This run uses the ASAP7 PDK with modified .lib files. The gates' delay, capacitance and power values were changed, so the results differ from those of the original ASAP7. The other PDK files (.lef, .gds, wire RC) are unchanged.

==> src/rtl/game_flow_ctrl.sv <==
// Round sequencer for the bubble game: IDLE/PLAY/PAUSE/WIN/LOSE, BCD score and round timer, score-row tiles.
// Define GAME_TIMER_EN to build in the countdown timer and timeout loss.
module game_flow_ctrl #(
  parameter int TILE_W       = 5,
  parameter int DARK_TILE    = 31,
  parameter int SCORE_TARGET = 20,
  parameter int TIME_LIMIT   = 60
) (
  input  logic                clk,
  input  logic                rst_n,
  input  logic                en,
  input  logic                pause,
  input  logic                tick,
  input  logic                score_inc,
  input  logic                bubble_full,
  output logic [2:0]          state,
  output logic                playing,
  output logic                win,
  output logic                lose,
  output logic [15:0]         score_bcd,
  output logic [7:0]          time_bcd,
  output logic [8*TILE_W-1:0] score_row
);

  typedef enum logic [2:0] {IDLE = 3'd0, PLAY = 3'd1, PAUSE = 3'd2, WIN = 3'd3, LOSE = 3'd4} state_t;

`ifdef GAME_TIMER_EN
  localparam bit TIMER_ON = 1'b1;
`else
  localparam bit TIMER_ON = 1'b0;
`endif

  function automatic logic [15:0] to_bcd16(input int v);
    return {4'(v / 1000 % 10), 4'(v / 100 % 10), 4'(v / 10 % 10), 4'(v % 10)};
  endfunction

  function automatic logic [7:0] to_bcd8(input int v);
    return {4'(v / 10 % 10), 4'(v % 10)};
  endfunction

  localparam logic [15:0]       TARGET_BCD = to_bcd16(SCORE_TARGET);
  localparam logic [7:0]        LIMIT_BCD  = to_bcd8(TIME_LIMIT);
  localparam logic [TILE_W-1:0] DARK       = TILE_W'(DARK_TILE);

  function automatic logic [15:0] bcd_inc(input logic [15:0] s);
    logic [15:0] r;
    logic        c;
    r = s;
    c = 1'b1;
    for (int i = 0; i < 4; i++) begin
      if (c) begin
        if (r[4*i +: 4] == 4'd9) r[4*i +: 4] = 4'd0;
        else begin
          r[4*i +: 4] = r[4*i +: 4] + 4'd1;
          c = 1'b0;
        end
      end
    end
    return r;
  endfunction

  // Leading-zero blanking on the score; time tiles only exist with the timer.
  function automatic logic [8*TILE_W-1:0] row_of(input logic [15:0] s, input logic [7:0] t);
    logic [8*TILE_W-1:0] r;
    r = {8{DARK}};
    r[0 +: TILE_W] = TILE_W'(s[3:0]);
    if (s[15:4]  != 12'd0) r[1*TILE_W +: TILE_W] = TILE_W'(s[7:4]);
    if (s[15:8]  != 8'd0)  r[2*TILE_W +: TILE_W] = TILE_W'(s[11:8]);
    if (s[15:12] != 4'd0)  r[3*TILE_W +: TILE_W] = TILE_W'(s[15:12]);
    if (TIMER_ON) begin
      r[6*TILE_W +: TILE_W] = TILE_W'(t[3:0]);
      r[7*TILE_W +: TILE_W] = TILE_W'(t[7:4]);
    end
    return r;
  endfunction

  function automatic logic [2:0] flags_of(input state_t s);
    return {s == PLAY, s == WIN, s == LOSE};
  endfunction

  state_t      st;
  logic        en_q, pause_q;
  logic        start_e, pause_e, timeout;
  logic [15:0] score_nxt;
  logic [7:0]  time_nxt;

  assign state   = st;
  assign start_e = en & ~en_q;
  assign pause_e = pause & ~pause_q;
  assign timeout = TIMER_ON && (time_bcd == 8'h00);

  // Datapath updates key off the current state, so a tick or score pulse
  // arriving with a PLAY-exit condition still lands.
  always_comb begin
    score_nxt = score_bcd;
    time_nxt  = time_bcd;
    if (st == IDLE && start_e) begin
      score_nxt = 16'h0000;
      time_nxt  = LIMIT_BCD;
    end else if (st == PLAY) begin
      if (score_inc && score_bcd != 16'h9999) score_nxt = bcd_inc(score_bcd);
      if (TIMER_ON && tick && time_bcd != 8'h00)
        time_nxt = (time_bcd[3:0] == 4'd0) ? {time_bcd[7:4] - 4'd1, 4'd9}
                                           : {time_bcd[7:4], time_bcd[3:0] - 4'd1};
    end
  end

  always_ff @(posedge clk) begin
    if (!rst_n) begin
      st                   <= IDLE;
      {playing, win, lose} <= 3'b000;
      en_q                 <= 1'b1;
      pause_q              <= 1'b1;
      score_bcd            <= 16'h0000;
      time_bcd             <= LIMIT_BCD;
      score_row            <= row_of(16'h0000, LIMIT_BCD);
    end else begin
      en_q      <= en;
      pause_q   <= pause;
      score_bcd <= score_nxt;
      time_bcd  <= time_nxt;
      score_row <= row_of(score_nxt, time_nxt);
      case (st)
        IDLE: if (start_e) begin
          st <= PLAY; {playing, win, lose} <= flags_of(PLAY);
        end
        PLAY: begin
          if (bubble_full || (score_bcd != TARGET_BCD && timeout)) begin
            st <= LOSE; {playing, win, lose} <= flags_of(LOSE);
          end else if (score_bcd == TARGET_BCD) begin
            st <= WIN; {playing, win, lose} <= flags_of(WIN);
          end else if (pause_e) begin
            st <= PAUSE; {playing, win, lose} <= flags_of(PAUSE);
          end
        end
        PAUSE: begin
          if (start_e) begin
            st <= IDLE; {playing, win, lose} <= flags_of(IDLE);
          end else if (pause_e) begin
            st <= PLAY; {playing, win, lose} <= flags_of(PLAY);
          end
        end
        WIN, LOSE: if (start_e) begin
          st <= IDLE; {playing, win, lose} <= flags_of(IDLE);
        end
        default: begin
          st <= IDLE; {playing, win, lose} <= flags_of(IDLE);
        end
      endcase
    end
  end

endmodule

==> config.mk <==
export PLATFORM = asap7
export DESIGN_NAME = game_flow_ctrl
export DESIGN_NICKNAME = d
export VERILOG_FILES = /design/src/rtl/game_flow_ctrl.sv
export SDC_FILE = /design/constraint.sdc
export NUM_CORES = 1
export LEC_CHECK = 0
export ABC_AREA = 0
export BC_NLDM_LIB_FILES = /design/modified/asap7sc7p5t_AO_RVT_FF_nldm_211120.lib /design/modified/asap7sc7p5t_INVBUF_RVT_FF_nldm_220122.lib /design/modified/asap7sc7p5t_OA_RVT_FF_nldm_211120.lib /design/modified/asap7sc7p5t_SIMPLE_RVT_FF_nldm_211120.lib /design/modified/asap7sc7p5t_SEQ_RVT_FF_nldm_220123.lib
export CORE_MARGIN = 1.5
export CORE_UTILIZATION = 43
export CORNER = BC
export CTS_BUF_LIST = BUFx2_ASAP7_75t_R BUFx4_ASAP7_75t_R BUFx8_ASAP7_75t_R
export CTS_CLUSTER_SIZE = 10
export DETAILED_ROUTE_END_ITERATION = 7
export DONT_BUFFER_PORTS = 1
export RECOVER_POWER = 25
export SLEW_MARGIN = 10
export SYNTH_ARGS = -nofsm -noshare
export SYNTH_HDL_FRONTEND = slang
export SYNTH_SLANG_ARGS = --single-unit
==> constraint.sdc <==
# times in ps, capacitances in fF
create_clock -name clk -period 375 [get_ports clk]
set_input_delay 18.75 -clock clk [delete_from_list [all_inputs] [get_ports clk]]
set_output_delay 18.75 -clock clk [all_outputs]
set_load 1 [all_outputs]
==> asap7_excerpts/config.mk <==
# Some lines of asap7/config.mk
# A value set with ?= is a default, which the design's own settings replace.
export DONT_USE_CELLS          = *x1p*_ASAP7* *xp*_ASAP7*
export DONT_USE_CELLS          += SDF* ICG*
export IO_PLACER_H             ?= M4
export IO_PLACER_V             ?= M5
export PLACE_DENSITY ?= 0.60
export MIN_ROUTING_LAYER       ?= M2
export MIN_CLK_ROUTING_LAYER   ?= M4
export MAX_ROUTING_LAYER       ?= M7
==> asap7_excerpts/tech.lef <==
# Some lines of asap7/lef/asap7_tech_1x_201209.lef
LAYER M1
  TYPE ROUTING ;
  DIRECTION VERTICAL ;
  PITCH 0.036 ;
  WIDTH 0.018 ;
END M1
LAYER M2
  TYPE ROUTING ;
  DIRECTION HORIZONTAL ;
  WIDTH 0.018 ;
  PITCH 0.045 0.036 ;
END M2
LAYER M3
  TYPE ROUTING ;
  DIRECTION VERTICAL ;
  PITCH 0.036 ;
  WIDTH 0.018 ;
END M3
LAYER M4
  TYPE ROUTING ;
  DIRECTION HORIZONTAL ;
  PITCH 0.048 ;
  WIDTH 0.024 ;
END M4
LAYER M5
  TYPE ROUTING ;
  DIRECTION VERTICAL ;
  PITCH 0.048 ;
  WIDTH 0.024 ;
END M5
LAYER M6
  TYPE ROUTING ;
  DIRECTION HORIZONTAL ;
  PITCH 0.064 ;
  WIDTH 0.032 ;
END M6
LAYER M7
  TYPE ROUTING ;
  DIRECTION VERTICAL ;
  PITCH 0.064 ;
  WIDTH 0.032 ;
  TYPE ROUTING ;
  DIRECTION VERTICAL ;
END M7
# Some lines of asap7/lef/asap7sc7p5t_28_R_1x_220121a.lef
SITE asap7sc7p5t
  CLASS CORE ;
  SIZE 0.054 BY 0.270 ;
END asap7sc7p5t
==> asap7_excerpts/setRC.tcl <==
# Some lines of asap7/setRC.tcl
# Resistance in kohm and capacitance in fF, per um of wire. Final timing uses extracted values instead.
set_layer_rc -layer M2 -resistance 4.62311E-02 -capacitance 1.84542E-01
set_layer_rc -layer M3 -resistance 3.63251E-02 -capacitance 1.53955E-01
set_layer_rc -layer M4 -resistance 2.03083E-02 -capacitance 1.89434E-01
set_layer_rc -layer M5 -resistance 1.93005E-02 -capacitance 1.71593E-01
set_layer_rc -layer M6 -resistance 1.18619E-02 -capacitance 1.76146E-01
set_layer_rc -layer M7 -resistance 1.25311E-02 -capacitance 1.47030E-01
set_wire_rc -signal -resistance 3.23151E-02 -capacitance 1.73323E-01
set_wire_rc -clock -resistance 5.13971E-02 -capacitance 1.44549E-01
==> asap7_excerpts/modified/cells.lib <==
/* Modified .lib (not the original ASAP7 values) */
/* Excerpt of the modified library that the flow read. Cells: for some kinds of gate, the type with
   the most instances after synthesis of the first run. It also covers part of the worst setup path
   after synthesis of the first run. Some of that path's arcs have their delay table, with only the
   index points near the path's slews and loads. Of an arc's conditions, only those that set its
   delay on the path are kept. The other tables are samples, cut to their first index points. All
   files have the units and conditions of the first. Other cells, attributes and tables are omitted.
   */
/* /design/modified/asap7sc7p5t_AO_RVT_FF_nldm_211120.lib (modified) */
library (asap7sc7p5t_AO_RVT_FF_nldm_211120) {
  delay_model : table_lookup;
  capacitive_load_unit (1,ff);
  leakage_power_unit : "1pW";
  time_unit : "1ps";
  voltage_unit : "1V";
  nom_voltage : 0.77;
  lu_table_template (delay_template_7x7_x1) {
    variable_1 : input_net_transition;
    variable_2 : total_output_net_capacitance;
  }
  cell (AO21x1_ASAP7_75t_R) {
    area : 0.08748;
    leakage_power () {
      value : 145.167;
    }
    pin (Y) {
      direction : output;
      function : "(A1 * A2) + (B)";
    }
    pin (A1) {
      direction : input;
      capacitance : 0.626208;
    }
    pin (A2) {
      direction : input;
      capacitance : 0.640515;
    }
    pin (B) {
      direction : input;
      capacitance : 0.640808;
    }
  }
  cell (AO21x2_ASAP7_75t_R) {
    area : 0.10206;
    pin (Y) {
      direction : output;
      function : "(A1 * A2) + (B)";
      timing () {
        related_pin : "A2";
        timing_sense : positive_unate;
        timing_type : combinational;
        cell_fall (delay_template_7x7_x1) {
          index_1 ("10, 20, 40, 80");
          index_2 ("2.88, 5.76, 11.52");
          values ( \
            "30.5954, 36.7355, 47.4815", \
            "35.0846, 41.1903, 51.8831", \
            "42.3291, 48.5817, 59.5206", \
            "52.4425, 58.7853, 69.8157" \
          );
        }
      }
    }
    pin (A1) {
      direction : input;
      capacitance : 0.625831;
    }
    pin (A2) {
      direction : input;
      capacitance : 0.641914;
    }
    pin (B) {
      direction : input;
      capacitance : 0.642169;
    }
  }
}
/* /design/modified/asap7sc7p5t_INVBUF_RVT_FF_nldm_220122.lib (modified) */
library (asap7sc7p5t_INVBUF_RVT_FF_nldm_211120) {
  lu_table_template (delay_template_7x7_x1) {
    variable_1 : input_net_transition;
    variable_2 : total_output_net_capacitance;
  }
  power_lut_template (power_template_7x7_x1) {
    variable_1 : input_transition_time;
    variable_2 : total_output_net_capacitance;
  }
  cell (BUFx2_ASAP7_75t_R) {
    area : 0.0729;
    leakage_power () {
      value : 114.812;
    }
    pin (Y) {
      direction : output;
      function : "A";
      internal_power () {
        related_pin : "A";
        rise_power (power_template_7x7_x1) {
          index_1 ("5, 10");
          index_2 ("1.44, 2.88");
          values ( \
            "0.191511, 0.200251", \
            "0.185779, 0.193389" \
          );
        }
      }
    }
    pin (A) {
      direction : input;
      capacitance : 0.502027;
    }
  }
  cell (BUFx6f_ASAP7_75t_R) {
    area : 0.1458;
    pin (Y) {
      direction : output;
      function : "A";
      timing () {
        related_pin : "A";
        timing_sense : positive_unate;
        timing_type : combinational;
        cell_rise (delay_template_7x7_x1) {
          index_1 ("20, 40, 80");
          index_2 ("5.76, 11.52");
          values ( \
            "29.4102, 34.4697", \
            "35.5017, 40.688", \
            "43.4746, 48.8341" \
          );
        }
      }
    }
    pin (A) {
      direction : input;
      capacitance : 1.15985;
    }
  }
  cell (INVx1_ASAP7_75t_R) {
    area : 0.04374;
    leakage_power () {
      value : 34.8993;
    }
    pin (Y) {
      direction : output;
      function : "!A";
    }
    pin (A) {
      direction : input;
      capacitance : 0.656367;
    }
  }
  cell (INVx5_ASAP7_75t_R) {
    area : 0.10206;
    pin (Y) {
      direction : output;
      function : "!A";
      timing () {
        related_pin : "A";
        timing_sense : negative_unate;
        timing_type : combinational;
        cell_rise (delay_template_7x7_x1) {
          index_1 ("10, 20");
          index_2 ("5.76, 11.52, 23.04");
          values ( \
            "14.402, 20.1299, 31.4509", \
            "18.8834, 26.1514, 37.7539" \
          );
        }
      }
    }
    pin (A) {
      direction : input;
      capacitance : 3.09928;
    }
  }
}
/* /design/modified/asap7sc7p5t_OA_RVT_FF_nldm_211120.lib (modified) */
library (asap7sc7p5t_OA_RVT_FF_nldm_211120) {
  lu_table_template (delay_template_7x7_x1) {
    variable_1 : input_net_transition;
    variable_2 : total_output_net_capacitance;
  }
  cell (OA21x2_ASAP7_75t_R) {
    area : 0.10206;
    leakage_power () {
      value : 168.118;
    }
    pin (Y) {
      direction : output;
      function : "(A1 * B) + (A2 * B)";
      timing () {
        related_pin : "A1";
        timing_sense : positive_unate;
        timing_type : combinational;
        cell_rise (delay_template_7x7_x1) {
          index_1 ("5, 10, 20");
          index_2 ("1.44, 2.88, 5.76");
          values ( \
            "19.8829, 23.1, 28.6104", \
            "21.7408, 24.9586, 30.4648", \
            "25.3028, 28.4875, 33.9825" \
          );
        }
      }
    }
    pin (A1) {
      direction : input;
      capacitance : 0.550338;
    }
    pin (A2) {
      direction : input;
      capacitance : 0.577156;
    }
    pin (B) {
      direction : input;
      capacitance : 0.566326;
    }
  }
}
/* /design/modified/asap7sc7p5t_SIMPLE_RVT_FF_nldm_211120.lib (modified) */
library (asap7sc7p5t_SIMPLE_RVT_FF_nldm_250407) {
  lu_table_template (delay_template_7x7) {
    variable_1 : input_net_transition;
    variable_2 : total_output_net_capacitance;
  }
  power_lut_template (power_template_7x7) {
    variable_1 : input_transition_time;
    variable_2 : total_output_net_capacitance;
  }
  cell (AND2x2_ASAP7_75t_R) {
    area : 0.08748;
    cell_leakage_power : 150.793;
    leakage_power () {
      value : 150.793;
    }
    pin (Y) {
      direction : output;
      function : "(A * B)";
      internal_power () {
        related_pin : "B";
        rise_power (power_template_7x7) {
          index_1 ("5, 10, 20");
          index_2 ("1.44, 2.88, 5.76");
          values ( \
            "0.485078, 0.501277, 0.516868", \
            "0.477743, 0.491902, 0.509071", \
            "0.468513, 0.47727, 0.49566" \
          );
        }
      }
    }
    pin (A) {
      direction : input;
      capacitance : 0.480698;
    }
    pin (B) {
      direction : input;
      capacitance : 0.490459;
    }
  }
  cell (AND2x4_ASAP7_75t_R) {
    area : 0.1458;
    pin (Y) {
      direction : output;
      function : "(A * B)";
      timing () {
        related_pin : "A";
        timing_sense : positive_unate;
        timing_type : combinational;
        cell_rise (delay_template_7x7) {
          index_1 ("20, 40");
          index_2 ("2.88, 5.76");
          values ( \
            "29.2936, 33.6674", \
            "33.5178, 37.9767" \
          );
        }
      }
    }
    pin (A) {
      direction : input;
      capacitance : 0.959047;
    }
    pin (B) {
      direction : input;
      capacitance : 0.924205;
    }
  }
  cell (NAND2x1_ASAP7_75t_R) {
    area : 0.08748;
    cell_leakage_power : 132.901;
    leakage_power () {
      value : 132.901;
    }
    pin (Y) {
      direction : output;
      function : "(!A) + (!B)";
      timing () {
        related_pin : "A";
        timing_sense : negative_unate;
        timing_type : combinational;
        cell_rise (delay_template_7x7) {
          index_1 ("5, 10, 20");
          index_2 ("0.72, 1.44");
          values ( \
            "14.114, 17.7581", \
            "17.097, 20.7629", \
            "22.3756, 26.7374" \
          );
        }
      }
    }
    pin (A) {
      direction : input;
      capacitance : 1.02503;
    }
    pin (B) {
      direction : input;
      capacitance : 1.02652;
    }
  }
  cell (NOR2x1_ASAP7_75t_R) {
    area : 0.08748;
    cell_leakage_power : 81.6538;
    leakage_power () {
      value : 81.6538;
    }
    pin (Y) {
      direction : output;
      function : "(!A * !B)";
      timing () {
        related_pin : "A";
        timing_sense : negative_unate;
        timing_type : combinational;
        cell_rise (delay_template_7x7) {
          index_1 ("5, 10");
          index_2 ("0.72, 1.44, 2.88");
          values ( \
            "8.16867, 10.443, 14.8912", \
            "9.63594, 11.9828, 16.4533" \
          );
        }
      }
    }
    pin (A) {
      direction : input;
      capacitance : 1.25286;
    }
    pin (B) {
      direction : input;
      capacitance : 1.26982;
    }
  }
  cell (OR3x1_ASAP7_75t_R) {
    area : 0.08748;
    cell_leakage_power : 82.2716;
    leakage_power () {
      value : 82.2716;
    }
    pin (Y) {
      direction : output;
      function : "(A) + (B) + (C)";
    }
    pin (A) {
      direction : input;
      capacitance : 0.797508;
    }
    pin (B) {
      direction : input;
      capacitance : 0.748088;
    }
    pin (C) {
      direction : input;
      capacitance : 0.788447;
    }
  }
  cell (OR3x2_ASAP7_75t_R) {
    area : 0.10206;
    pin (Y) {
      direction : output;
      function : "(A) + (B) + (C)";
      timing () {
        related_pin : "C";
        timing_sense : positive_unate;
        timing_type : combinational;
        cell_fall (delay_template_7x7) {
          index_1 ("10, 20");
          index_2 ("2.88, 5.76");
          values ( \
            "32.4785, 37.9002", \
            "34.4282, 39.858" \
          );
        }
      }
    }
    pin (A) {
      direction : input;
      capacitance : 0.798577;
    }
    pin (B) {
      direction : input;
      capacitance : 0.748023;
    }
    pin (C) {
      direction : input;
      capacitance : 0.784958;
    }
  }
  cell (TIEHIx1_ASAP7_75t_R) {
    area : 0.04374;
    cell_leakage_power : 1.75564;
    leakage_power () {
      value : 1.75564;
    }
    pin (H) {
      direction : output;
      function : "1";
    }
  }
  cell (XNOR2x1_ASAP7_75t_R) {
    area : 0.17496;
    pin (Y) {
      direction : output;
      function : "(A * B) + (!A * !B)";
      timing () {
        related_pin : "B";
        timing_sense : positive_unate;
        timing_type : combinational;
        when : "A";
        cell_fall (delay_template_7x7) {
          index_1 ("20, 40, 80");
          index_2 ("0.72, 1.44, 2.88, 5.76");
          values ( \
            "32.969, 36.2449, 42.2266, 53.5104", \
            "41.01, 44.3872, 50.4333, 61.7815", \
            "52.1901, 55.7176, 61.9026, 73.2386" \
          );
        }
      }
    }
    pin (A) {
      direction : input;
      capacitance : 2.18559;
    }
    pin (B) {
      direction : input;
      capacitance : 2.20901;
    }
  }
  cell (XNOR2x2_ASAP7_75t_R) {
    area : 0.16038;
    cell_leakage_power : 211.48;
    leakage_power () {
      value : 211.48;
    }
    pin (Y) {
      direction : output;
      function : "(A * B) + (!A * !B)";
    }
    pin (A) {
      direction : input;
      capacitance : 1.40691;
    }
    pin (B) {
      direction : input;
      capacitance : 1.31864;
    }
  }
}
/* /design/modified/asap7sc7p5t_SEQ_RVT_FF_nldm_220123.lib (modified) */
library (asap7sc7p5t_SEQ_RVT_FF_nldm_220123) {
  lu_table_template (delay_template_7x7) {
    variable_1 : input_net_transition;
    variable_2 : total_output_net_capacitance;
  }
  power_lut_template (passive_power_template_7x1) {
    variable_1 : input_transition_time;
  }
  cell (DFFHQNx1_ASAP7_75t_R) {
    area : 0.2916;
    leakage_power () {
      value : 239.61;
    }
    pin (QN) {
      direction : output;
      function : "IQN";
      timing () {
        related_pin : "CLK";
        timing_sense : non_unate;
        timing_type : rising_edge;
        cell_rise (delay_template_7x7) {
          index_1 ("5, 10");
          index_2 ("0.72, 1.44, 2.88");
          values ( \
            "46.9193, 51.5498, 59.1207", \
            "49.1056, 53.6808, 61.2604" \
          );
        }
      }
    }
    pin (CLK) {
      direction : input;
      capacitance : 0.52723;
      internal_power () {
        when : "(!D * !QN)";
        fall_power (passive_power_template_7x1) {
          index_1 ("5, 10");
          values ( \
            "0.627747, 0.62268" \
          );
        }
      }
    }
    pin (D) {
      direction : input;
      capacitance : 0.627563;
    }
    ff (IQN,IQNN) {
      clocked_on : "CLK";
      next_state : "!D";
    }
  }
}
The following results are with the modified .lib, not the original.
==> Word-level counts from Yosys, hierarchy flattened <==
Index checks and enable logic that the tools add are counted.
{ "classes": {"bitwise": 4, "reduce_logical": 12, "eq_ne": 15, "mux": 53, "add_sub_neg": 4} }
{ "op_table": {"columns": ["op", "count"], "rows": [
  ["16-bit 2-to-1 mux", 3],
  ["1-bit 2-to-1 mux", 29],
  ["4-bit 2-to-1 mux", 7],
  ["3-bit 2-to-1 mux", 7],
  ["4-bit by 1-bit adder with 4-bit output (second input constant)", 4],
  ["16-bit by 6-bit equality test with 1-bit output (second input constant)", 1],
  ["4-bit equality test (second input constant)", 4],
  ["16-bit inequality test (second input constant)", 1],
  ["5-bit 2-to-1 mux", 3],
  ["3-bit one-hot mux with 4 select lines", 1],
  ["12-bit nonzero test", 1],
  ["8-bit nonzero test", 1],
  ["3-bit by 2-bit equality test with 1-bit output (second input constant)", 2],
  ["1-bit one-hot mux with 3 select lines", 2],
  ["2-bit AND reduction", 3],
  ["2-bit inequality test (second input constant)", 2],
  ["4-bit by 3-bit inequality test with 1-bit output (second input constant)", 1],
  ["1-bit one-hot mux with 4 select lines", 1],
  ["4-bit AND reduction", 1],
  ["4-bit nonzero test", 1],
  ["3-bit by 1-bit equality test with 1-bit output (second input constant)", 1],
  ["3-bit equality test (second input constant)", 1],
  ["3-bit logical NOT", 1],
  ["3-bit inequality test (second input constant)", 1],
  ["6 further kinds", 9]
]} }
{ "word_totals": {"in_bits": 7, "elab_cells": 100, "reg_bits": 64, "out_inout_bits": 70} }

==> Logic depth before layout (Yosys ltp) <==
Gate-level depths: netlist of the first run.
{ "depth": {"word_depth": 19, "mapped_depth": 10, "mapped_depth_nobuf": 8} }

==> Worst setup path after synthesis of the first run <==
OpenSTA, ideal clock, no wires.
{ "synth_timing": {"path_kind": "reg2reg", "startpoint": "register score_bcd[1]", "endpoint": "register score_row[9]", "n_path_buf": 2, "path_slack_ps": -12.3, "t_arrival_ps": 365.8, "setup_time_ps": 21.4, "synth_period_minus_slack_ps": 387.3, "required_ps": 353.6, "stages_incl_launch_ff": 11, "cell_sequence": "DFFHQNx1 > BUFx6f > INVx6 > OR4x1 > BUFx6f > OR5x2 > XNOR2x1 > AO21x2 > OR3x2 > INVx5 > AND2x4"} }
{ "synth_between": {"elab_chain_cells": 19, "elab_cells_between_ends": 23, "cone_classes": "2 x eq/ne; 19 x mux; 2 x reduce/logical"} }
{ "synth_lines": {"columns": ["element", "line", "source"], "rows": [
  ["start: declaration", "20", "output logic [15:0] score_bcd,"],
  ["start signal: assignment", "120", "score_bcd <= score_nxt;"],
  ["4-bit equality test", "52", "if (r[4*i +: 4] == 4'd9) r[4*i +: 4] = 4'd0;"],
  ["1-bit 2-to-1 mux", "52", null],
  ["1-bit 2-to-1 mux", "101", "if (score_inc && score_bcd != 16'h9999) score_nxt = bcd_inc(score_bcd);"],
  ["1-bit 2-to-1 mux", "100", "end else if (st == PLAY) begin"],
  ["1-bit 2-to-1 mux", "97", "if (st == IDLE && start_e) begin"],
  ["1-bit 2-to-1 mux", "51", "if (c) begin"],
  ["1-bit 2-to-1 mux", "101", null],
  ["1-bit 2-to-1 mux", "100", null],
  ["(+3 left out)", null, null],
  ["1-bit 2-to-1 mux", "100", null],
  ["1-bit 2-to-1 mux", "97", null],
  ["4-bit 2-to-1 mux", "51", null],
  ["16-bit 2-to-1 mux *", "101", null],
  ["16-bit 2-to-1 mux *", "100", null],
  ["16-bit 2-to-1 mux *", "97", null],
  ["12-bit nonzero test *", "67", "if (s[15:4] != 12'd0) r[1*TILE_W +: TILE_W] = TILE_W'(s[7:4]);"],
  ["5-bit 2-to-1 mux *", "67", null],
  ["end signal: assignment", "116", "score_row <= row_of(16'h0000, LIMIT_BCD);"],
  ["end signal: assignment", "122", "score_row <= row_of(score_nxt, time_nxt);"],
  ["end: declaration", "22", "output logic [8*TILE_W-1:0] score_row"]
]} }
Every way passes the cells marked *; elsewhere a longest branch is shown, timed or not. The select of a mux whose other input is x is not followed.
A chain may end at the register's enable or synchronous reset.

==> Worst setup path after layout of the first run <==
{ "layout_timing": {"startpoint": "register st[1], in the netlist state[1]", "endpoint": "register score_row[9]"} }
{ "layout_between": {"elab_chain_cells": 5, "elab_cells_between_ends": 7, "cone_classes": "1 x eq/ne; 3 x mux; 3 x reduce/logical"} }
{ "layout_lines": {"columns": ["element", "line", "source"], "rows": [
  ["start: declaration", "81", "state_t st;"],
  ["start signal: assignment", "110", "st <= IDLE;"],
  ["start signal: assignment", "125", "st <= PLAY; {playing, win, lose} <= flags_of(PLAY);"],
  ["start signal: assignment", "129", "st <= LOSE; {playing, win, lose} <= flags_of(LOSE);"],
  ["3-bit by 1-bit equality test with 1-bit output or 3-bit logical NOT (tied branches)", "100, 97", null],
  ["16-bit 2-to-1 mux or 1-bit logical AND (tied branches)", "100, 97", null],
  ["16-bit 2-to-1 mux *", "97", null],
  ["12-bit nonzero test *", "67", null],
  ["5-bit 2-to-1 mux *", "67", null]
]} }
Every way passes the cells marked *; elsewhere a longest branch is shown, timed or not.

==> Cells and area after synthesis of the first run, for the excerpt's cell types <==
{ "synth_cells_by_type": {"columns": ["cell_type", "count", "total_area_um2"], "rows": [
  ["DFFHQNx1", 39, 11.372],
  ["BUFx2", 38, 2.770],
  ["INVx1", 35, 1.531],
  ["AND2x2", 18, 1.575],
  ["OR3x1", 14, 1.225],
  ["NAND2x1", 13, 1.137],
  ["AO21x1", 12, 1.050],
  ["OA21x2", 11, 1.123],
  ["AO21x2", 7, 0.714],
  ["NOR2x1", 6, 0.525],
  ["BUFx6f", 4, 0.583],
  ["XNOR2x2", 3, 0.481],
  ["XNOR2x1", 1, 0.175],
  ["AND2x4", 1, 0.146],
  ["INVx5", 1, 0.102],
  ["OR3x2", 1, 0.102],
  ["TIEHIx1", 1, 0.044],
  ["other types (24)", 78, 8.048],
  ["all cells", 283, 32.703]
]} }

==> Slew, load and delay along the worst setup path after synthesis of the first run <==
OpenSTA, ideal clock, no wires.
{ "synth_launch": {"path_kind": "reg2reg", "launch_clock_arrival_ps": 0.0} }
{ "synth_path_arcs": {"columns": ["cell_type", "arc", "edges", "in_slew_ps", "load_fF", "arc_delay_ps", "t_out_ps"], "rows": [
  ["DFFHQNx1", "CLK -> QN", "rise -> rise", 0.0, 1.16, 47.6, 47.6],
  ["BUFx6f", "A -> Y", "rise -> rise", 21.6, 7.31, 31.3, 78.9],
  ["INVx6", "A -> Y", "rise -> fall", 19.1, 3.66, 12.6, 91.5],
  ["OR4x1", "B -> Y", "fall -> fall", 14.5, 1.16, 31.5, 123.0],
  ["BUFx6f", "A -> Y", "fall -> fall", 14.8, 7.07, 29.6, 152.6],
  ["OR5x2", "C -> Y", "fall -> fall", 16.6, 3.61, 50.8, 203.3],
  ["XNOR2x1", "B -> Y", "fall -> fall", 23.0, 2.16, 40.5, 243.8],
  ["AO21x2", "A2 -> Y", "fall -> fall", 32.3, 3.28, 40.4, 284.2],
  ["OR3x2", "C -> Y", "fall -> fall", 19.5, 3.64, 35.8, 320.0],
  ["INVx5", "A -> Y", "fall -> rise", 18.2, 6.73, 19.2, 339.2],
  ["AND2x4", "A -> Y", "rise -> rise", 23.6, 0.63, 26.6, 365.8]
]} }
{ "synth_path_end": {"t_arrival_ps": 365.8, "required_ps": 353.6, "path_slack_ps": -12.3} }

The following results are with the modified .lib, not the original.
==> impl_metrics.env, run 1 <==
export IMPL_p_leak_uw=0.0368
export IMPL_worstSkewPairLatency_ps=72
export IMPL_worst_setup_path_end_kind="flop"
export IMPL_filler_cell_count=422
export IMPL_slew_violations=0
export IMPL_area_growth_syn_to_layout_pct=11.6
export IMPL_globalRouteOverflowTotal=0
export IMPL_core_area_um2=72.8
export IMPL_detail_route_first_pass_iterations=2
export IMPL_postSynthAreaPerCell_um2=0.116
export IMPL_hp_class="in2reg"
export IMPL_tightest_hold_margin_ps=2.58
export IMPL_grt_pass1_vias=2201
export IMPL_post_route_min_period_ps=366
export IMPL_dp_final_hpwl_um=544
export IMPL_synthesis_instances=283
export IMPL_synth_async_reset_ratio_pct=0
export IMPL_vias_post_dr=2333
export IMPL_final_cell_count_no_fill=381
export IMPL_post_route_ant_nets=0
export IMPL_setup_violations=0
export IMPL_vias_per_cell=6.12
export IMPL_final_setup_skew_ps=6.56
export IMPL_clock_sinks=39
export IMPL_synthTopCellsByCount="DFFHQNx1, BUFx2, INVx1"
export IMPL_globalplace_congestion=0.520
export IMPL_crit_required_ps=436
export IMPL_ctsRootBufferMaster="BUFx2"
export IMPL_routedWlPerCell_um=1.78
export IMPL_path_max_fanout=10
export IMPL_tritoncts="built"
export IMPL_grt_use_total_pct=5.97
export IMPL_numCtsBuffers=5
export IMPL_post_route_period_util_pct=97.6
export IMPL_maximum_number_of_pins_on_one_net_before_global_route_repair=16
export IMPL_distinct_cells_synth=41
export IMPL_power_per_cell_area_nw_per_um2=8000
export IMPL_die_h_um=11.7
export IMPL_io_pin_count=77
export IMPL_cp_start_kind="flop"
export IMPL_dp_cells=360
export IMPL_maxCapViolations=0
export IMPL_timing_setup_critical_path_class="reg2reg"
export IMPL_port_buffer_count=0
export IMPL_slew_at_the_pin_with_the_worst_max_slew_slack_ps=74.3
export IMPL_synth_seq_cells=39
export IMPL_initial_core_util_pct=44.9
export IMPL_max_clock_path_buffers=2
export IMPL_insertedDiodeCount=0
export IMPL_ys_warn_count=1
export IMPL_peakVddDrop_mv=1.67
export IMPL_cts_htree_levels=2
export IMPL_grt_setup_unrepaired="false"
export IMPL_synth_most_common_cell="DFFHQNx1"
export IMPL_synthDominantCellAreaShare_pct=34.8
export IMPL_yosys_top_cells_area="DFFHQNx1, BUFx2, AND2x2"
export IMPL_worst_endpoint_arrival_ps=427
export IMPL_ys_dominant_reg_cell="DFFHQNx1"
export IMPL_grt_pass1_wl_um=1050
export IMPL_clk_pin_slew_worst_paths_ps=48
export IMPL_ys_seq_area_share_pct=34.8
export IMPL_post_route_drc_count=0
export IMPL_synthesis_area_um2=32.7
export IMPL_fp_row_count=31
export IMPL_num_nets_final=325
export IMPL_slew_headroom_pct=76.8
export IMPL_dieArea_um2=137
export IMPL_route_final_wire_length_um=679
export IMPL_max_clock_freq_ghz=2.73
export IMPL_cell_taking_the_most_area_after_synthesis="DFFHQNx1"
export IMPL_fraction_of_final_layout_cells_with_drive_strength_greater_than_1_pct=38.9
export IMPL_outcome="completed"
export IMPL_first_iter_violations=38
export IMPL_floorplan_die_width_um=11.7
export IMPL_timing_hold_violations_final=0
state kept, by name, summed over array words and instances, names as in the netlist:
register and count:
en_q 1, lose 1, pause_q 1, playing 1
score_bcd 16, score_row 15, state 3, win 1
kinds of logic after synthesis:
kind of cell / count (synthesis) / share of synthesized area, %
AO/OA/AOI/OAI: 50 / 16.8
XOR/XNOR: 4 / 2.01
buffers and inverters: 89 / 17.7
flip-flops: 39 / 34.8
other: 2 / 0.267
AND/OR/NAND/NOR: 99 / 28.5
worst max-delay path, cell delays in order, from the launching register on:
cell	delay [ps]
DFFHQNx1	80
INVx2	18
OR4x2	43
OR5x2	54
XNOR2x1	38
AO21x2	36
OR3x2	35
INVx5	21
AND2x4	27
report_power, final:
part           total [uW]  switching (uW)  internal, uW
Clock                76.7            55.2          21.5
Sequential            148            5.60           142
Combinational        67.5            35.1          32.4
cell usage in the layout (no fill, tap or decap), types with 2 or more instances in the layout:
cell type,n
AND2x2,18
AND3x1,13
AND4x1,8
AND5x1,6
AO21x1,12
AO21x2,7
AOI21x1,4
BUFx2,16
BUFx3,34
DFFHQNx1,38
INVx1,35
INVx2,8
INVx3,3
NAND2x1,13
NOR2x1,6
OA211x2,6
OA21x2,11
OAI21x1,5
OR2x2,8
OR3x1,14
OR4x1,5
OR5x1,2
TIEHIx1,22
TIELOx1,7
XNOR2x2,3
per-layer routing:
metal	share of wire, %	vias to the layer above	routed length, um	global-route usage [%]
M1	-	944	-	-
M6	0	0	0	0
M4	12	40	82	3.21
M3	42	152	282	10.8
M5	4.7	0	32	1.90
M2	41	1197	281	13.3
M7	0	-	0	0
layout make-up:
class,instances,area [um^2],area share (%)
clock buffer,5,0.365,0.999
timing repair buffer,45,3.78,10.3
multi-input combinational,153,15.5,42.3
inverter,45,2.23,6.11
tap,62,1.81,4.95
clock inverter,3,0.204,0.559
tie,29,1.27,3.48
sequential,39,11.4,31.2
what timing repair did:
action,4_1_cts,5_1_grt
setup endpoints to repair,3,7
endpoints found under the hold margin,24,0
pin swaps,0,1
gates cloned,0,0
gates resized for setup,1,0
setup buffers,0,2
hold buffers,11,0
final timing paths:
kind                            startpoint      endpoint  slack (ps)  cells past startpoint
worst max-delay path              state[1]  score_row[9]           9                      8
worst min-delay path                 rst_n  score_bcd[8]           3                      3
worst max register to register    state[1]  score_row[9]           9                      8
worst min register to register         win           win          78                      2
through the flow:
step / instance area, um^2 / TNS, ps / utilization, % / setup slack [ps] / power [uW]
after CTS: 36.3 / 0 / 49.9 / 4.71 / 293
after global routing: 36.5 / 0 / 50.2 / 0.834 / 302
after global placement: 34.9 / 0 / 48.0 / 9.62 / 215
after detailed placement: 34.9 / 0 / 48.0 / 6.36 / 215
after floorplan: 33.9 / -83.4 / - / -12.3 / 211
final: 36.5 / 0 / 50.2 / 9.17 / 292
Note: power is estimated with default switching activity, not from simulation.
==> run 2: changes to the inputs <==
--- a/config.mk
+++ b/config.mk
@@ -7,6 +7,7 @@
 export LEC_CHECK = 0
 export ABC_AREA = 0
 export BC_NLDM_LIB_FILES = /design/modified/asap7sc7p5t_AO_RVT_FF_nldm_211120.lib /design/modified/asap7sc7p5t_INVBUF_RVT_FF_nldm_220122.lib /design/modified/asap7sc7p5t_OA_RVT_FF_nldm_211120.lib /design/modified/asap7sc7p5t_SIMPLE_RVT_FF_nldm_211120.lib /design/modified/asap7sc7p5t_SEQ_RVT_FF_nldm_220123.lib
+export CORE_ASPECT_RATIO = 0.6
 export CORE_MARGIN = 1.5
 export CORE_UTILIZATION = 43
 export CORNER = BC
The following results are with the modified .lib, not the original.
==> run 2 against run 1 <==
Compared with the run above:
- non-clock buffer count fell by 1
- global-route usage rose by 0.35 points
- combinational power rose by 3%
- sequential power about the same
- sequential share of layout area is 0.26 points higher
- critical path depth is the same
- largest cell class unchanged
==> impl_metrics.env, run 2 (same netlist as run 1, synthesis figures left out) <==
export IMPL_timing_setup_critical_path_class="reg2reg"
export IMPL_floorplan_die_width_um=14.3
export IMPL_register_with_the_most_flip_flops="score_bcd"
export IMPL_tritoncts="built"
export IMPL_vias_per_cell=6.53
export IMPL_slew_violations=0
export IMPL_max_clock_freq_ghz=2.74
export IMPL_timing_hold_worst_path_depth=4
export IMPL_multi_input_comb_area_um2=15.5
export IMPL_max_clock_path_buffers=2
export IMPL_num_nets_final=324
export IMPL_power_per_cell_area_nw_per_um2=8340
export IMPL_setup_violations=0
export IMPL_worst_endpoint_arrival_ps=429
export IMPL_reg2regPathDepth=8
export IMPL_port_buffer_count=0
export IMPL_fp_row_count=24
export IMPL_most_common_layout_cells="DFFHQNx1, INVx1, BUFx3, TIEHIx1, AND2x2"
export IMPL_detail_route_first_pass_iterations=4
export IMPL_tightest_hold_margin_ps=7.49
export IMPL_dieArea_um2=139
export IMPL_post_route_ant_nets=0
export IMPL_outcome="completed"
export IMPL_timing_final_ws_setup_ps=10.4
export IMPL_worstReg2RegStart="score_bcd[1]"
export IMPL_numCtsBuffers=5
export IMPL_ff2ff_setup_slack_ps=10
export IMPL_post_route_drc_count=0
export IMPL_clock_sinks=39
export IMPL_hp_class="in2reg"
export IMPL_path_max_fanout=10
export IMPL_slew_at_the_pin_with_the_worst_max_slew_slack_ps=75.7
export IMPL_insertedDiodeCount=0
export IMPL_cp_start_kind="flop"
export IMPL_grt_setup_unrepaired="false"
export IMPL_globalRouteOverflowTotal=0
export IMPL_area_growth_syn_to_layout_pct=10.7
export IMPL_flip_flop_count_of_the_largest_register_after_layout=16
export IMPL_maximum_number_of_pins_on_one_net_before_global_route_repair=17
export IMPL_timing_hold_violations_final=0
export IMPL_vias_post_dr=2390
export IMPL_dp_slack_ps=6.90
export IMPL_final_seq_area_um2=11.4
export IMPL_filler_cell_count=418
export IMPL_worst_setup_path_end_kind="flop"
export IMPL_core_area_um2=72.8
export IMPL_placement_cell_area_um2=34.6
export IMPL_grt_pass1_vias=2119
export IMPL_fin_area_um2=36.2
export IMPL_post_route_period_util_pct=97.2
export IMPL_routedWlPerCell_um=1.96
export IMPL_ctsRootBufferMaster="BUFx4"
export IMPL_io_pin_count=77
export IMPL_mostFrequentLayoutCell="DFFHQNx1"
export IMPL_worstReg2RegEnd="score_row[9]"
export IMPL_post_route_min_period_ps=365
export IMPL_grt_pass1_wl_um=1120
export IMPL_worstSkewPairLatency_ps=76
export IMPL_globalplace_congestion=0.509
export IMPL_grt_use_total_pct=6.32
export IMPL_route_final_wire_length_um=717
export IMPL_first_iter_violations=41
export IMPL_fraction_of_final_layout_cells_with_drive_strength_greater_than_1_pct=38.7
export IMPL_cts_htree_levels=2
export IMPL_min_to="pause_q"
export IMPL_crit_required_ps=440
export IMPL_dp_final_hpwl_um=570
export IMPL_initial_core_util_pct=44.9
export IMPL_slew_headroom_pct=76.4
export IMPL_die_h_um=9.76
export IMPL_min_from="pause"
export IMPL_clk_pin_slew_worst_paths_ps=31
export IMPL_p_leak_uw=0.0370
export IMPL_peakVddDrop_mv=3.84
export IMPL_final_setup_skew_ps=4.25
export IMPL_maxCapViolations=0
-- run 2: changes by cell type in the layout (fill, tap and decap cells not counted) --
cell	before	now
BUFx2	16	12
BUFx6f	0	1
BUFx3	34	31
BUFx4	0	5
-- run 2: final cells by class --
| type | instances | area share [%] |
|---|---|---|
| Clock buffer | 5 | 1.41 |
| Clock inverter | 3 | 0.564 |
| Inverter | 45 | 6.16 |
| Multi-Input combinational cell | 153 | 42.7 |
| Sequential cell | 39 | 31.5 |
| Tap cell | 48 | 3.87 |
| Tie cell | 29 | 3.51 |
| Timing Repair Buffer | 44 | 10.3 |
-- run 2: metrics by stage --
step	total power [uW]	std cells	util (%)	setup TNS [ps]
after floorplan	211	310	-	-83.4
after detailed placement	215	346	47.5	0
final	302	366	49.7	0
after global routing	314	366	49.7	0
after CTS	303	366	49.7	0
after global placement	215	346	47.5	0
-- run 2: where the power goes --
part | leakage (uW) | internal (uW) | switching [uW] | total (uW)
sequential | 0.00921 | 141 | 4.61 | 146
combinational | 0.0272 | 32.1 | 37.3 | 69.5
clock | 0.000642 | 32.1 | 54.6 | 86.8
total | 0.0370 | 205 | 96.6 | 302
-- run 2: timing repair --
item	4_1_cts	5_1_grt
setup endpoints to repair	0	5
hold endpoints to repair	30	0
setup buffers	0	0
hold buffers	12	0
gates resized for setup	0	1
-- run 2: how the worst max path moves through the flow --
stage	start	to	slack, ps
detailed placement	score_bcd[1]	score_row[9]	7
floorplan	score_bcd[1]	score_row[9]	-12
global route	score_bcd[1]	score_row[9]	4
CTS	score_bcd[1]	score_row[9]	7
finish	score_bcd[1]	score_row[9]	10
global placement	score_bcd[1]	score_row[9]	9
-- run 2: critical path: stages (launching register included) --
cell and delay, ps:
DFFHQNx2 79, INVx6 13, OR4x1 45, OR5x2 56
XNOR2x1 39, AO21x2 35, OR3x2 35, INVx5 21
AND2x4 28
-- run 2: per-layer routing --
layer / vias up / GRT usage, % / wire length (um)
M7: - / 0 / 0
M6: 0 / 0 / 0
M5: 0 / 2.62 / 42
M4: 50 / 4.13 / 98
M3: 188 / 9.15 / 257
M2: 1210 / 15.5 / 319
M1: 942 / - / -
==> run 3: changes to the inputs <==
--- a/config.mk
+++ b/config.mk
@@ -9,12 +9,13 @@
 export BC_NLDM_LIB_FILES = /design/modified/asap7sc7p5t_AO_RVT_FF_nldm_211120.lib /design/modified/asap7sc7p5t_INVBUF_RVT_FF_nldm_220122.lib /design/modified/asap7sc7p5t_OA_RVT_FF_nldm_211120.lib /design/modified/asap7sc7p5t_SIMPLE_RVT_FF_nldm_211120.lib /design/modified/asap7sc7p5t_SEQ_RVT_FF_nldm_220123.lib
 export CORE_ASPECT_RATIO = 0.6
 export CORE_MARGIN = 1.5
-export CORE_UTILIZATION = 43
+export CORE_UTILIZATION = 55
 export CORNER = BC
 export CTS_BUF_LIST = BUFx2_ASAP7_75t_R BUFx4_ASAP7_75t_R BUFx8_ASAP7_75t_R
 export CTS_CLUSTER_SIZE = 10
 export DETAILED_ROUTE_END_ITERATION = 7
 export DONT_BUFFER_PORTS = 1
+export PLACE_DENSITY = 0.76
 export RECOVER_POWER = 25
 export SLEW_MARGIN = 10
 export SYNTH_ARGS = -nofsm -noshare
The following results are with the modified .lib, not the original.
==> run 3 against run 2 <==
Compared with the run above:
- worst setup slack worse by 5.5 ps
- combinational power decreased by 3.0%
- register-to-register slack got worse by 5 ps
- hold slack improved by 1.2 ps
- design area decreased by 1.2%
- maximum frequency is 1.5% lower
- critical endpoint is now score_row[6]
==> impl_metrics.env, run 3 (same netlist as run 1, synthesis figures left out) <==
export IMPL_outcome="completed"
export IMPL_route_m3_wl_um=259
export IMPL_cp_start_kind="flop"
export IMPL_io_pin_count=77
export IMPL_vias_per_cell=6.73
export IMPL_fraction_of_final_layout_cells_with_drive_strength_greater_than_1_pct=39.6
export IMPL_slew_at_the_pin_with_the_worst_max_slew_slack_ps=73.9
export IMPL_grt_pass1_wl_um=1030
export IMPL_totalNegativeSetupSlack_ps=0
export IMPL_timing_final_ws_setup_ps=4.94
export IMPL_port_buffer_count=0
export IMPL_mostFrequentLayoutCell="DFFHQNx1"
export IMPL_grt_setup_unrepaired="true"
export IMPL_register_with_the_most_flip_flops="score_bcd"
export IMPL_power_per_cell_area_nw_per_um2=8240
export IMPL_final_seq_area_um2=11.4
export IMPL_first_iter_violations=55
export IMPL_path_cells="INVx1 > AND4x2 > BUFx3 > AND5x1 > AO21x1 > OR3x1 > OAI21x1 > AO21x2"
export IMPL_dieArea_um2=116
export IMPL_routedWlPerCell_um=1.88
export IMPL_crit_required_ps=446
export IMPL_crit_path_top_delay_cell="DFFHQNx2"
export IMPL_m2_length_um=272
export IMPL_path_max_fanout=6
export IMPL_maxCapViolations=0
export IMPL_worstSkewPairLatency_ps=71
export IMPL_worst_setup_path_end_kind="flop"
export IMPL_globalplace_congestion=0.538
export IMPL_post_route_min_period_ps=370
export IMPL_num_nets_final=322
export IMPL_m4_length_um=108
export IMPL_insertedDiodeCount=0
export IMPL_most_common_layout_cells="DFFHQNx1, INVx1, BUFx3, TIEHIx1"
export IMPL_post_route_ant_nets=0
export IMPL_dp_slack_ps=6.77
export IMPL_max_clock_freq_ghz=2.70
export IMPL_setup_violations=0
export IMPL_clk_pin_slew_worst_paths_ps=48
export IMPL_flip_flop_count_of_the_largest_register_after_layout=16
export IMPL_max_clock_path_buffers=2
export IMPL_grt_use_total_pct=7.12
export IMPL_hp_class="in2reg"
export IMPL_ctsRootBufferMaster="BUFx2"
export IMPL_p_leak_uw=0.0366
export IMPL_cts_htree_levels=2
export IMPL_slew_violations=0
export IMPL_numCtsBuffers=5
export IMPL_detail_route_first_pass_iterations=4
export IMPL_area_growth_syn_to_layout_pct=9.27
export IMPL_core_area_um2=56.3
export IMPL_post_route_drc_count=0
export IMPL_peakVddDrop_mv=3.43
export IMPL_worst_endpoint_arrival_ps=441
export IMPL_die_h_um=8.97
export IMPL_fp_row_count=21
export IMPL_floorplan_die_width_um=13.0
export IMPL_tritoncts="built"
export IMPL_ff2ff_setup_slack_ps=5
export IMPL_vias_post_dr=2408
export IMPL_initial_core_util_pct=58.0
export IMPL_multi_input_comb_area_um2=15.5
export IMPL_grt_pass1_vias=2121
export IMPL_reg2regPathDepth=8
export IMPL_final_setup_skew_ps=6.19
export IMPL_post_route_period_util_pct=98.7
export IMPL_filler_cell_count=339
export IMPL_clock_sinks=39
export IMPL_timing_setup_critical_path_class="reg2reg"
export IMPL_timing_hold_worst_path_depth=2
export IMPL_slew_headroom_pct=76.9
export IMPL_dp_final_hpwl_um=542
export IMPL_globalRouteOverflowTotal=0
export IMPL_timing_hold_violations_final=0
export IMPL_maximum_number_of_pins_on_one_net_before_global_route_repair=17
export IMPL_route_final_wire_length_um=672
export IMPL_slowest_delay_ps=81
## run 3: changes by cell type in the layout (fill, tap and decap cells not counted), sizes merged
| cell | before | now |
|---|---|---|
| INV | 48 | 47 |
| BUF | 49 | 48 |
## run 3: final timing paths
path	from	end
setup / recovery	score_bcd[0]	score_row[6]
hold / removal	rst_n	score_bcd[11]
setup reg to reg	score_bcd[0]	score_row[6]
hold reg to reg	win	win
## run 3: area by class of cell
cell class                 instances  share of cell area (%)
clock buffer                       6                    1.31
clock inverter                     2                   0.449
inverter                          45                    6.24
multi-input combinational        153                    43.3
sequential                        39                    31.9
tap                               42                    3.43
tie                               29                    3.55
timing repair buffer              42                    9.75
## run 3: through the flow
stage / utilization [%] / area, um^2 / total power [uW] / hold slack (ps) / instances
2_1_floorplan: - / 33.9 / 211 / 22.0 / 310
3_3_place_gp: 60.5 / 34.1 / 213 / 22.0 / 337
3_5_place_dp: 60.5 / 34.1 / 214 / 21.8 / 337
4_1_cts: 63.0 / 35.5 / 294 / 0.0409 / 356
5_1_grt: 63.4 / 35.7 / 305 / 5.12 / 358
6_report: 63.4 / 35.7 / 294 / 8.74 / 358
## run 3: where the power goes
group	internal, uW	leakage (uW)	total [uW]	switching [uW]
combinational	31.4	0.0268	67.4	35.9
sequential	142	0.00936	147	5.35
clock	25.8	0.000510	79.7	53.9
## run 3: worst max-delay path, delay by kind of cell (launching register included)
kind                   cells  cell delay (ps)
buffers and inverters      2               65
AO/OA/AOI/OAI              3               84
flip-flops                 1               81
AND/OR/NAND/NOR            3              138
## run 3: routing by layer
layer	part of all wire [%]	vias up	global-route usage, %
M6	0	0	0
M3	39	226	11.5
M2	40	1194	17.8
M4	16	50	3.77
M5	4.8	0	2.12
M7	0	-	0
M1	-	938	-
## run 3: what timing repair did
action,4_1_cts,5_1_grt
endpoints found under the setup margin,0,8
hold endpoints to repair,30,2
gates resized for setup,0,5
setup buffers,0,0
hold buffers,11,2
